`config.mk`:
```
export PLATFORM = ihp-sg13g2
export DESIGN_NAME = mux_arb_nx1
export DESIGN_NICKNAME = d
export VERILOG_FILES = /design/src/rtl/mux_arb_nx1.sv
export SDC_FILE = /design/constraint.sdc
export NUM_CORES = 1
export LEC_CHECK = 0
export ABC_AREA = 1
export BUFFER_PORTS_ARGS = -buffer_cell sg13g2_buf_4
export CORE_AREA = 20 20 83 86
export CTS_CLUSTER_DIAMETER = 200
export DETAILED_ROUTE_END_ITERATION = 10
export DIE_AREA = 0 0 103 106
export PLACE_DENSITY = 0.71
export SLEW_MARGIN = 0
export SYNTH_ARGS = -nofsm -noshare
export SYNTH_HDL_FRONTEND = slang
export SYNTH_SLANG_ARGS = --single-unit
```
`constraint.sdc`:
```
create_clock -name clk -period 2 [get_ports clk]
set_input_delay 0.3 -clock clk [delete_from_list [all_inputs] [get_ports clk]]
set_output_delay 0.3 -clock clk [all_outputs]
set_load 0.01 [all_outputs]
```
`src/rtl/mux_arb_nx1.sv`:
```
// mux_arb_nx1: N-channel, WIDTH-bit registered multiplexer with valid/ready
// handshakes on every input and on the output, and a one-deep output register.
// MODE=0 steers the channel named by select; MODE=1 arbitrates round-robin.
// Optional feature macro: MUX_ARB_PARITY_EN adds out_parity, the XOR
// reduction of out_data, registered alongside it.
module mux_arb_nx1 #(
   parameter int unsigned WIDTH = 8,
   parameter int unsigned N     = 4,
   parameter int unsigned SEL_W = 2,
   parameter int unsigned MODE  = 0
) (
   input  logic                 clk,
   input  logic                 reset,
   input  logic [SEL_W-1:0]     select,
   input  logic [N-1:0]         in_valid,
   input  logic [N*WIDTH-1:0]   in_data,
   output logic [N-1:0]         in_ready,
   output logic                 out_valid,
   output logic [WIDTH-1:0]     out_data,
   input  logic                 out_ready,
   output logic [SEL_W-1:0]     out_sel
`ifdef MUX_ARB_PARITY_EN
   ,
   output logic                 out_parity
`endif
);

   localparam int unsigned LAST = N - 1;

   logic                 out_valid_q, out_valid_d;
   logic [WIDTH-1:0]     out_data_q,  out_data_d;
   logic [SEL_W-1:0]     out_sel_q,   out_sel_d;
   logic [SEL_W-1:0]     ptr_q,       ptr_d;
`ifdef MUX_ARB_PARITY_EN
   logic                 out_parity_q, out_parity_d;
`endif

   logic                 can_load_c;
   logic                 hit_c;
   logic                 xfer_c;
   logic [SEL_W-1:0]     grant_c;
   logic [SEL_W-1:0]     idx_c;
   logic [N-1:0]         in_ready_c;
   logic [WIDTH-1:0]     grant_data_c;

   // Pick the candidate channel and raise its ready when the output slot is free
   always_comb begin
      can_load_c = (!out_valid_q || out_ready) && !reset;
      hit_c      = 1'b0;
      grant_c    = '0;
      idx_c      = '0;
      in_ready_c = '0;
      if (MODE == 0) begin
         if (32'(select) < N) begin
            hit_c   = 1'b1;
            grant_c = select;
         end
      end else begin
         for (int unsigned i = 0; i < N; i++) begin
            idx_c = SEL_W'((32'(ptr_q) + i) % N);
            if (!hit_c && in_valid[idx_c]) begin
               hit_c   = 1'b1;
               grant_c = idx_c;
            end
         end
      end
      if (hit_c && can_load_c) begin
         in_ready_c[grant_c] = 1'b1;
      end
      xfer_c = hit_c && can_load_c && in_valid[grant_c];
   end

   // Data steering for the granted channel
   always_comb begin
      grant_data_c = '0;
      for (int unsigned k = 0; k < N; k++) begin
         if (32'(grant_c) == k) begin
            grant_data_c = in_data[k*WIDTH +: WIDTH];
         end
      end
   end

   // Output register next-state: load on transfer, drain on consumer accept
   always_comb begin
      out_valid_d = out_valid_q;
      out_data_d  = out_data_q;
      out_sel_d   = out_sel_q;
      ptr_d       = ptr_q;
      if (xfer_c) begin
         out_valid_d = 1'b1;
         out_data_d  = grant_data_c;
         out_sel_d   = grant_c;
         if (MODE != 0) begin
            ptr_d = (32'(grant_c) == LAST) ? '0 : SEL_W'(grant_c + SEL_W'(1));
         end
      end else if (out_valid_q && out_ready) begin
         out_valid_d = 1'b0;
      end
`ifdef MUX_ARB_PARITY_EN
      out_parity_d = ^out_data_d;
`endif
   end

   // State registers with synchronous active-high reset
   always_ff @(posedge clk) begin
      if (reset) begin
         out_valid_q <= 1'b0;
         out_data_q  <= '0;
         out_sel_q   <= '0;
         ptr_q       <= '0;
`ifdef MUX_ARB_PARITY_EN
         out_parity_q <= 1'b0;
`endif
      end else begin
         out_valid_q <= out_valid_d;
         out_data_q  <= out_data_d;
         out_sel_q   <= out_sel_d;
         ptr_q       <= ptr_d;
`ifdef MUX_ARB_PARITY_EN
         out_parity_q <= out_parity_d;
`endif
      end
   end

   assign in_ready  = in_ready_c;
   assign out_valid = out_valid_q;
   assign out_data  = out_data_q;
   assign out_sel   = out_sel_q;
`ifdef MUX_ARB_PARITY_EN
   assign out_parity = out_parity_q;
`endif

endmodule
```
==> results of run 1 <==
registers in the layout, indices dropped and copies added (netlist names):
| name | flops |
|---|---|
| out_data | 8 |
| out_valid | 1 |
| out_sel | 2 |
Yosys cell counts, drive strengths merged:
cell / instances / area (um^2)
nand3: 32 / 290
nand2b: 9 / 87.1
nand2: 42 / 316
nor3: 1 / 16.3
nor2b: 12 / 109
buf: 5 / 72.6
o21ai: 2 / 18.1
nor2: 14 / 112
a21oi: 2 / 18.1
tiehi: 1 / 7.26
dfrbpq: 11 / 539
inv: 5 / 39.9
routing by layer:
layer / vias up / wire length (um) / share of wire [%] / global-route usage [%]
Metal1: 586 / - / - / -
Metal3: 15 / 1570 / 35 / 7.37
Metal5: - / 0 / 0 / 0
Metal2: 458 / 2840 / 63 / 19.2
Metal4: 0 / 73 / 1.6 / 0.0920
where the power goes:
part	switching (mW)	total, mW	internal [mW]
combinational	0.0653	0.157	0.0916
clock	0.0466	0.0782	0.0315
sequential	0.00549	0.322	0.317
total	0.117	0.557	0.440
worst max path at each step:
stage          startpoint           to  slack (ns)
6_report        select[0]  in_ready[0]        0.67
5_1_grt         select[0]  in_ready[0]        0.62
4_1_cts         select[0]  in_ready[0]        0.67
3_5_place_dp    select[0]  out_data[0]        0.67
3_3_place_gp    select[0]  out_data[0]        0.71
2_1_floorplan   out_ready  out_data[1]        1.03
kinds of logic after synthesis:
group / share of synthesized area (%)
other cells: 0.446
compound gates: 2.23
flops: 33.1
buf+inv: 6.92
simple gates: 57.3
final cells by class:
cell class | count | area (um^2) | share of cell area (%)
clock buffers | 3 | 27.2 | 1.07
flip-flops and latches | 11 | 539 | 21.2
tie cells | 11 | 79.8 | 3.14
repair buffers | 67 | 885 | 34.8
clock inverters | 1 | 5.44 | 0.214
multi-input cells | 114 | 967 | 38.0
inverters | 5 | 39.9 | 1.57
critical path, stage by stage:
cell	delay, ns
buf_4	0.08
buf_1	0.13
nor2_2	0.14
buf_1	0.14
nor2b_1	0.12
buf_4	0.11
==> Implementation_results.wiki, run 1 <==
{| class="wikitable"
! Metric !! Value
|-
| Outcome || complete, no violations
|-
| Startpoint of the tightest hold check path || reset
|-
| Ant diodes || 0
|-
| Sum of overflow across all layers after global routing || 0
|-
| Leakage dissipation || 94.4 nW
|-
| GPL Wtd Cong || 0.532
|-
| Buffers inserted during post-CTS setup optimization || 0
|-
| Layout cell share with drive strength beyond 1 || 32.5%
|-
| Total via count after detailed routing || 1059
|-
| Count of yosys warnings during synthesis || 1
|-
| Maximum number of pins on one net before global-route repair || 9
|-
| Kind of end point of the critical path || primary output
|-
| Cell area after synthesis || 1630 um^2
|-
| Transition time at the pin with the least slew margin || 0.216 ns
|-
| Number of max-fanout violations in the final report || 0
|-
| Antenna violation net count after detailed routing || 0
|-
| Clock tree buffer depth || 2
|-
| GRT Overall Usage || 6.20%
|-
| Vias per cell || 5.00
|-
| Final instance count without filler cells || 212
|-
| Buffer cell driving the clock tree root || buf_2
|-
| CTS Sinks || 11
|-
| Peak fanout along the critical path || 7
|-
| Mean area per synthesized cell || 12.0 um^2
|-
| Share of the yosys chip area belonging to registers || 33.1%
|-
| Design area || 2540 um^2
|-
| Synth Register Bits || 11
|-
| Height of the die || 106 um
|-
| Worst supply voltage drop on vdd || 1.74 mV
|-
| Hold violation total from the final report || 0
|-
| Type of the setup path with the least slack || in -> out
|-
| Upper clock frequency limit || 753 MHz
|-
| Post-placement cell count || 208
|-
| TritonCTS clock tree || built
|-
| Instance area at placement || 2510 um^2
|-
| Total of fill cells in the finished design || 208
|-
| Distinct cell type count of the synthesized netlist || 19
|-
| Required time of the critical path || 1.70 ns
|-
| Worst EP arrival || 1.03 ns
|-
| Worst hold stages || 2
|-
| Setup WS post-layout || 0.672 ns
|-
| PortBufs || 55
|-
| Post-Route WL || 4480 um
|-
| Final Util || 67.4%
|-
| Total power density per cell area || 219 nW/um^2
|-
| Worst min-delay path endpoint || out_valid
|-
| Die area || 10900 um^2
|-
| Width of the die || 103 um
|-
| Reg2Reg Launch Point || out_valid
|-
| Maximum capacitance violations || 0
|-
| Post-layout nets || 254
|-
| Total chip power || 557 uW
|-
| Min cycle time layout || 1.33 ns
|-
| Critical Path Start Type || input pin
|-
| Row cnt || 16
|-
| Setup Viol. Count Final || 0
|-
| Gate count after technology mapping || 136
|-
| Setup slack of the worst register-to-register path || 1.03 ns
|-
| Unrepaired setup endpoints after global routing || false
|-
| Routed length per placed instance || 21.1 um
|-
| Most used cells in the layout excluding fill and tap cells || buf_4, nand2_1, nand3_1
|-
| Iteration count of the initial detailed-routing pass || 4
|-
| Worst clock skew || 0.00426 ns
|-
| Post-CTS clock slew at the launch and capture registers of the worst setup and hold paths || 0.07 ns
|-
| Gates resized, CTS repair || 0
|-
| Initial antenna violation count || 0
|-
| CTS H-tree depth || 1
|-
| Relative slew slack || 91.4%
|-
| Most common cell after layout, fill and taps aside || buf_4
|-
| Number of slew-limit violations in the final report || 0
|-
| Wire length of the first global-routing pass || 7310 um
|-
| Post-cts hold buffer count || 0
|-
| Post-route DRC violation count || 0
|-
| Iter 0 DRT Violations || 45
|-
| Worst setup slack before clock tree synthesis || 0.668 ns
|-
| Total negative slack || 0 ns
|-
| Worst R2R Path Depth || 7
|-
| Crit share post-route || 66.4%
|-
| Estimated wirelength of the detail-placed design || 3950 um
|-
| Vias in the first global route || 1132
|-
| Area of the core || 3770 um^2
|-
| Synthesis-to-finish area growth || 56.5%
|-
| Clock latency at the later pin of the worst-skew pair || 0.16 ns
|-
| Number of placed I/O pins || 56
|-
| Number of tap instances || 0
|-
| Hold WC Path Type || in -> reg
|-
| Reg2reg end || out_data[4]
|-
| Min Hold Slack || 0.254 ns
|-
| Clock buffer count from CTS || 3
|-
| Initial core utilization || 43.1%
|}
(Power assumes the default switching activity.)
==> run 2: changes to the inputs <==
==> constraint.sdc (replaced) <==
create_clock -name clk -period 1.4 [get_ports clk]
set_input_delay 0.21 -clock clk [delete_from_list [all_inputs] [get_ports clk]]
set_output_delay 0.21 -clock clk [all_outputs]
set_load 0.01 [all_outputs]
==> Implementation_results.wiki, run 2 (synthesis gave the netlist of run 1 again) <==
{| class="wikitable"
! Metric !! Value
|-
| Outcome || complete, no violations
|-
| CTS H-tree depth || 1 (unchanged)
|-
| Upper clock frequency limit || 977 MHz
|-
| Post-CTS clock slew at the launch and capture registers of the worst setup and hold paths || 0.07 ns (about the same)
|-
| Height of the die || 106 um (unchanged)
|-
| Min cycle time layout || 1.02 ns
|-
| Required time of the critical path || 1.19 ns (-0.51 ns)
|-
| PortBufs || 55 (unchanged)
|-
| Post-Route WL || 4620 um (+3.1%)
|-
| Layout cell share with drive strength beyond 1 || 32.5% (unchanged)
|-
| Hold violation total from the final report || 0 (unchanged)
|-
| Post-route DRC violation count || 0 (unchanged)
|-
| Kind of end point of the critical path || primary output
|-
| Worst R2R Path Depth || 7 (unchanged)
|-
| Gates resized, CTS repair || 0 (unchanged)
|-
| Post-layout nets || 254 (unchanged)
|-
| Synthesis-to-finish area growth || 56.5% (unchanged)
|-
| Clock tree buffer depth || 2 (unchanged)
|-
| Number of max-fanout violations in the final report || 0 (unchanged)
|-
| Area of the multi-input gates || 967 um^2 (unchanged)
|-
| Clock buffer count from CTS || 3 (unchanged)
|-
| Buffers inserted during post-CTS setup optimization || 0 (unchanged)
|-
| Reg2Reg Launch Point || out_valid
|-
| Transition time at the pin with the least slew margin || 0.207 ns (-0.00987 ns)
|-
| Family with the most delay on the worst path || simple AND/OR/NAND/NOR gates
|-
| Total via count after detailed routing || 1031 (-2.6%)
|-
| Clock power frac || 14.2% (+0.2 points)
|-
| Number of placed I/O pins || 56 (unchanged)
|-
| Setup slack of the worst register-to-register path || 0.42 ns (-0.61 ns)
|-
| Peak fanout along the critical path || 6 (-1)
|-
| Most used cells in the layout excluding fill and tap cells || buf_4, nand2_1, nand3_1
|-
| GPL Wtd Cong || 0.543 (+2.1%)
|-
| CTS Sinks || 11 (unchanged)
|-
| Initial antenna violation count || 0 (unchanged)
|-
| Sequential power share || 57.6% (-0.2 points)
|-
| Worst EP arrival || 0.81 ns (-0.22 ns)
|-
| Antenna violation net count after detailed routing || 0 (unchanged)
|-
| Post-cts hold buffer count || 0 (unchanged)
|-
| Width of the die || 103 um (unchanged)
|-
| Total negative slack || 0 ns (unchanged)
|-
| Internal power summed over all cells || 629 uW (+43%)
|-
| Total of fill cells in the finished design || 206 (-0.96%)
|-
| Maximum number of pins on one net before global-route repair || 9 (unchanged)
|-
| Net switching share of the total power || 21.4% (+0.32 points)
|-
| Relative slew slack || 91.8% (+0.39 points)
|-
| Hold WC Path Type || in -> reg
|-
| Estimated wirelength of the detail-placed design || 4130 um (+4.4%)
|-
| Worst clock skew || 0.00140 ns (-0.00287 ns)
|-
| Worst supply voltage drop on vdd || 6.71 mV (+290%)
|-
| Ant diodes || 0 (unchanged)
|-
| Area of the core || 3770 um^2 (unchanged)
|-
| Number of tap instances || 0 (unchanged)
|-
| GRT Overall Usage || 6.41% (+0.20 points)
|-
| Setup Viol. Count Final || 0 (unchanged)
|-
| Clock latency at the later pin of the worst-skew pair || 0.17 ns (about the same)
|-
| Worst min-delay path endpoint || out_valid
|-
| Unrepaired setup endpoints after global routing || false
|-
| Combinational power share || 28.2% (about the same)
|-
| Sum of overflow across all layers after global routing || 0 (unchanged)
|-
| Storage cell area || 539 um^2 (unchanged)
|-
| Reg2reg end || out_data[6]
|-
| Type of the setup path with the least slack || reg -> out
|-
| Routed length per placed instance || 21.8 um (+3.1%)
|-
| Library cell contributing the largest single delay on the critical path || dfrbpq_1
|-
| Max stage delay on crit path || 0.20 ns (+0.06 ns)
|-
| Iteration count of the initial detailed-routing pass || 4 (unchanged)
|-
| Switching pwr || 171 uW (+46%)
|-
| Leakage dissipation || 95.6 nW (+1.3%)
|-
| Initial core utilization || 43.1% (unchanged)
|-
| Total buffers and inverters traversed by the critical path || 1 (-3)
|-
| Most common cell after layout, fill and taps aside || buf_4
|-
| Row cnt || 16 (unchanged)
|-
| Wire length of the first global-routing pass || 7490 um (+2.5%)
|-
| Worst hold stages || 2 (unchanged)
|-
| Total power density per cell area || 314 nW/um^2 (+43%)
|-
| Maximum capacitance violations || 0 (unchanged)
|-
| Startpoint of the tightest hold check path || reset
|-
| Critical Path Start Type || flip-flop
|-
| Total chip power || 800 uW (+43%)
|-
| Levels on crit path || 4 (-2)
|-
| Crit share post-route || 73.1%
|-
| Buffer cell driving the clock tree root || buf_2
|-
| Critical path cell sequence || nand2b_1 -> nand2_1 -> nor2_1 -> buf_4
|-
| Die area || 10900 um^2 (unchanged)
|-
| Vias in the first global route || 1098 (-3.0%)
|-
| Iter 0 DRT Violations || 50 (+11%)
|-
| Flip-flop count of the largest register after layout || 8 (unchanged)
|-
| Vias per cell || 4.86 (-2.6%)
|-
| Number of slew-limit violations in the final report || 0 (unchanged)
|-
| TritonCTS clock tree || built
|}
==> run 2: cell counts in the layout (fill, tap and decap cells not counted) <==
No cell type changed its count.
==> run 2: area by class of cell <==
type / count / area share [%]
clock buffer: 3 / 1.07
clock inverter: 1 / 0.214
inverter: 5 / 1.57
multi-input combinational: 114 / 38.0
sequential: 11 / 21.2
tie: 11 / 3.14
timing repair buffer: 67 / 34.8
==> run 2: worst max path at each step <==
stage                          from           to  slack [ns]
after global placement    select[0]  out_data[0]        0.30
after floorplan           out_ready  out_data[1]        0.52
after detailed placement      reset  out_data[6]        0.29
final                     out_valid  in_ready[1]        0.38
after CTS                 out_valid  in_ready[1]        0.36
after global routing      out_valid  in_ready[0]        0.29
==> run 2: per-stage QoR <==
stage | hold slack [ns] | setup slack (ns) | cell area [um^2] | instances | utilization, %
final | 0.162 | 0.376 | 2540 | 212 | 67.4
after global routing | 0.142 | 0.292 | 2540 | 212 | 67.4
after CTS | 0.159 | 0.362 | 2540 | 212 | 67.4
after detailed placement | 0.301 | 0.289 | 2510 | 208 | 66.5
after global placement | 0.296 | 0.299 | 2510 | 208 | 66.5
after floorplan | 0.263 | 0.523 | 1700 | 146 | -
==> run 2: power by group through the flow <==
stage               clock network, mW  registers [mW]  logic (mW)
finish                          0.113           0.461       0.225
global placement                    0           0.469       0.223
detailed placement                  0           0.469       0.226
global route                    0.130           0.461       0.249
CTS                             0.116           0.461       0.227
floorplan                           0           0.472       0.102
==> run 2: routing by layer <==
layer   track usage [%]  wire length [um]  part of all wire [%]  vias up
Metal2             19.9              2960                    64      442
Metal5                0                 0                     0        -
Metal1                -                 -                     -      585
Metal4            0.276                54                   1.2        0
Metal3             7.44              1610                    35        4
==> run 3: changes to the inputs <==
==> constraint.sdc (replaced) <==
create_clock -name clk -period 1 [get_ports clk]
set_input_delay 0.15 -clock clk [delete_from_list [all_inputs] [get_ports clk]]
set_output_delay 0.15 -clock clk [all_outputs]
set_load 0.01 [all_outputs]
==> Implementation_results.wiki, run 3 (synthesis gave the netlist of run 1 again) <==
{| class="wikitable"
! Metric !! Value
|-
| Outcome || complete, no violations
|-
| Post-Route WL || 4770 um (+3.3%)
|-
| Library cell contributing the largest single delay on the critical path || dfrbpq_1
|-
| Most used cells in the layout excluding fill and tap cells || buf_4, nand2_1, nand3_1
|-
| Post-layout nets || 257 (+1.2%)
|-
| Wire length of the first global-routing pass || 7620 um (+1.7%)
|-
| Hold WC Path Type || in -> reg
|-
| Buffers inserted during post-CTS setup optimization || 0 (unchanged)
|-
| Upper clock frequency limit || 1120 MHz
|-
| Number of placed I/O pins || 56 (unchanged)
|-
| Maximum number of pins on one net before global-route repair || 9 (unchanged)
|-
| Synthesis-to-finish area growth || 61.3%
|-
| Relative slew slack || 92.9% (+1.2 points)
|-
| Min Hold Slack || 0.108 ns (-0.0543 ns)
|-
| Setup WS post-layout || 0.110 ns (-0.266 ns)
|-
| CTS Sinks || 11 (unchanged)
|-
| Unrepaired setup endpoints after global routing || false
|-
| Worst hold stages || 2 (unchanged)
|-
| Total of fill cells in the finished design || 199 (-3.4%)
|-
| Iteration count of the initial detailed-routing pass || 4 (unchanged)
|-
| Post-CTS clock slew at the launch and capture registers of the worst setup and hold paths || 0.06 ns (about the same)
|-
| Critical path cell sequence || nand2b_1 -> nand2_2 -> nor2_1 -> buf_4
|-
| Crit share post-route || 89.0%
|-
| PortBufs || 55 (unchanged)
|-
| Ant diodes || 0 (unchanged)
|-
| Vias in the first global route || 1118 (+1.8%)
|-
| Type of the setup path with the least slack || reg -> out
|-
| Transition time at the pin with the least slew margin || 0.178 ns (-0.0289 ns)
|-
| Setup slack of the worst register-to-register path || 0.12 ns (-0.30 ns)
|-
| Post-placement cell count || 212 (+1.9%)
|-
| Post-route DRC violation count || 0 (unchanged)
|-
| Critical Path Start Type || flip-flop
|-
| Worst setup slack before clock tree synthesis || 0.0110 ns (-0.278 ns)
|-
| Estimated wirelength of the detail-placed design || 4270 um (+3.5%)
|-
| Sum of overflow across all layers after global routing || 0 (unchanged)
|-
| Family with the most delay on the worst path || simple AND/OR/NAND/NOR gates
|-
| Worst EP arrival || 0.74 ns (-0.07 ns)
|-
| Total power density per cell area || 433 nW/um^2 (+38%)
|-
| Vias per cell || 4.89 (+0.61%)
|-
| Initial antenna violation count || 0 (unchanged)
|-
| Kind of end point of the critical path || primary output
|-
| TritonCTS clock tree || built
|-
| Worst R2R Path Depth || 7 (unchanged)
|-
| Worst min-delay path endpoint || out_valid
|-
| Required time of the critical path || 0.85 ns (-0.34 ns)
|-
| Most common cell after layout, fill and taps aside || buf_4
|-
| Clock buffer count from CTS || 3 (unchanged)
|-
| CTS H-tree depth || 1 (unchanged)
|-
| Initial core utilization || 43.1% (unchanged)
|-
| Number of slew-limit violations in the final report || 0 (unchanged)
|-
| Leakage dissipation || 93.2 nW (-2.5%)
|-
| Maximum capacitance violations || 0 (unchanged)
|-
| Worst supply voltage drop on vdd || 5.61 mV (-16%)
|-
| Min cycle time layout || 0.890 ns
|-
| Die area || 10900 um^2 (unchanged)
|-
| Reg2reg end || out_data[3]
|-
| Storage cell area || 539 um^2 (unchanged)
|-
| Width of the die || 103 um (unchanged)
|-
| Max stage delay on crit path || 0.19 ns (about the same)
|-
| Worst clock skew || 0.00511 ns (+0.00371 ns)
|-
| Flip-flop count of the largest register after layout || 8 (unchanged)
|-
| Row cnt || 16 (unchanged)
|-
| Peak fanout along the critical path || 6 (unchanged)
|-
| GRT Overall Usage || 6.41% (unchanged)
|-
| Final instance count without filler cells || 215 (+1.4%)
|-
| Routed length per placed instance || 22.2 um (+1.9%)
|-
| Layout cell share with drive strength beyond 1 || 34.9% (+2.3 points)
|-
| Setup Viol. Count Final || 0 (unchanged)
|-
| Height of the die || 106 um (unchanged)
|-
| Clock tree buffer depth || 2 (unchanged)
|-
| Reg2Reg Launch Point || out_valid
|-
| Area of the core || 3770 um^2 (unchanged)
|-
| Startpoint of the tightest hold check path || reset
|-
| Total via count after detailed routing || 1052 (+2.0%)
|-
| Clock latency at the later pin of the worst-skew pair || 0.17 ns (about the same)
|-
| Final Util || 69.5% (+2.1 points)
|-
| GPL Wtd Cong || 0.541 (-0.35%)
|-
| Hold violation total from the final report || 0 (unchanged)
|-
| Area of the multi-input gates || 971 um^2 (+0.38%)
|-
| Number of max-fanout violations in the final report || 0 (unchanged)
|-
| Number of tap instances || 0 (unchanged)
|-
| Total buffers and inverters traversed by the critical path || 1 (unchanged)
|-
| Antenna violation net count after detailed routing || 0 (unchanged)
|-
| Iter 0 DRT Violations || 54 (+8.0%)
|-
| Total negative slack || 0 ns (unchanged)
|-
| Buffer cell driving the clock tree root || buf_2
|}
run 3: changes by cell type in the layout (fill, tap and decap cells not counted):
cell,delta
buf_1,-2
buf_2,+2
buf_8,+3
nand2_1,-1
nand2_2,+1
run 3: area by class of cell:
type	instances	share of cell area [%]
inverter	5	1.52
clock inverter	1	0.208
timing repair buffer	70	36.6
multi-input combinational	114	37.0
clock buffer	3	1.04
sequential	11	20.6
tie	11	3.04
run 3: worst max-delay path by stage:
| stage | startpoint | end | slack [ns] | cells past startpoint |
|---|---|---|---|---|
| floorplan | out_valid | out_data[1] | 0.17 | 6 |
| detailed placement | select[0] | out_data[0] | 0.01 | 9 |
| global route | out_valid | in_ready[2] | 0.03 | 4 |
| global placement | select[0] | out_data[0] | 0.04 | 9 |
| finish | out_valid | in_ready[1] | 0.11 | 4 |
| CTS | out_valid | in_ready[1] | 0.02 | 5 |
run 3: worst register-to-register path, stage by stage, from the launching register on:
cell	delay, ns
dfrbpq_1	0.20
nand2b_1	0.09
nand2_2	0.09
inv_2	0.05
buf_1	0.13
nand3_1	0.07
nand2_1	0.06
nor2b_1	0.07
run 3: layer usage:
metal | track usage, % | part of all wire, % | wire (um)
Metal5 | 0 | 0 | 0
Metal4 | 0.230 | 1.3 | 61
Metal3 | 8.10 | 35 | 1650
Metal2 | 19.0 | 64 | 3060
run 3: what timing repair did:
item | in CTS | in global routing
hold buffers | 0 | 0
endpoints found under the setup margin | 0 | 4
gates resized for setup | 0 | 1
run 3: power breakdown:
group	internal, mW	switching [mW]	total (mW)
logic	0.196	0.136	0.333
registers	0.634	0.0130	0.647
clock network	0.0631	0.0942	0.157
total	0.893	0.244	1.14
run 3: stage by stage:
step,power [mW],cell area [um^2]
6_report,1.14,2620
5_1_grt,1.19,2620
4_1_cts,1.14,2630
3_5_place_dp,0.992,2590
3_3_place_gp,0.984,2590
2_1_floorplan,0.804,1700
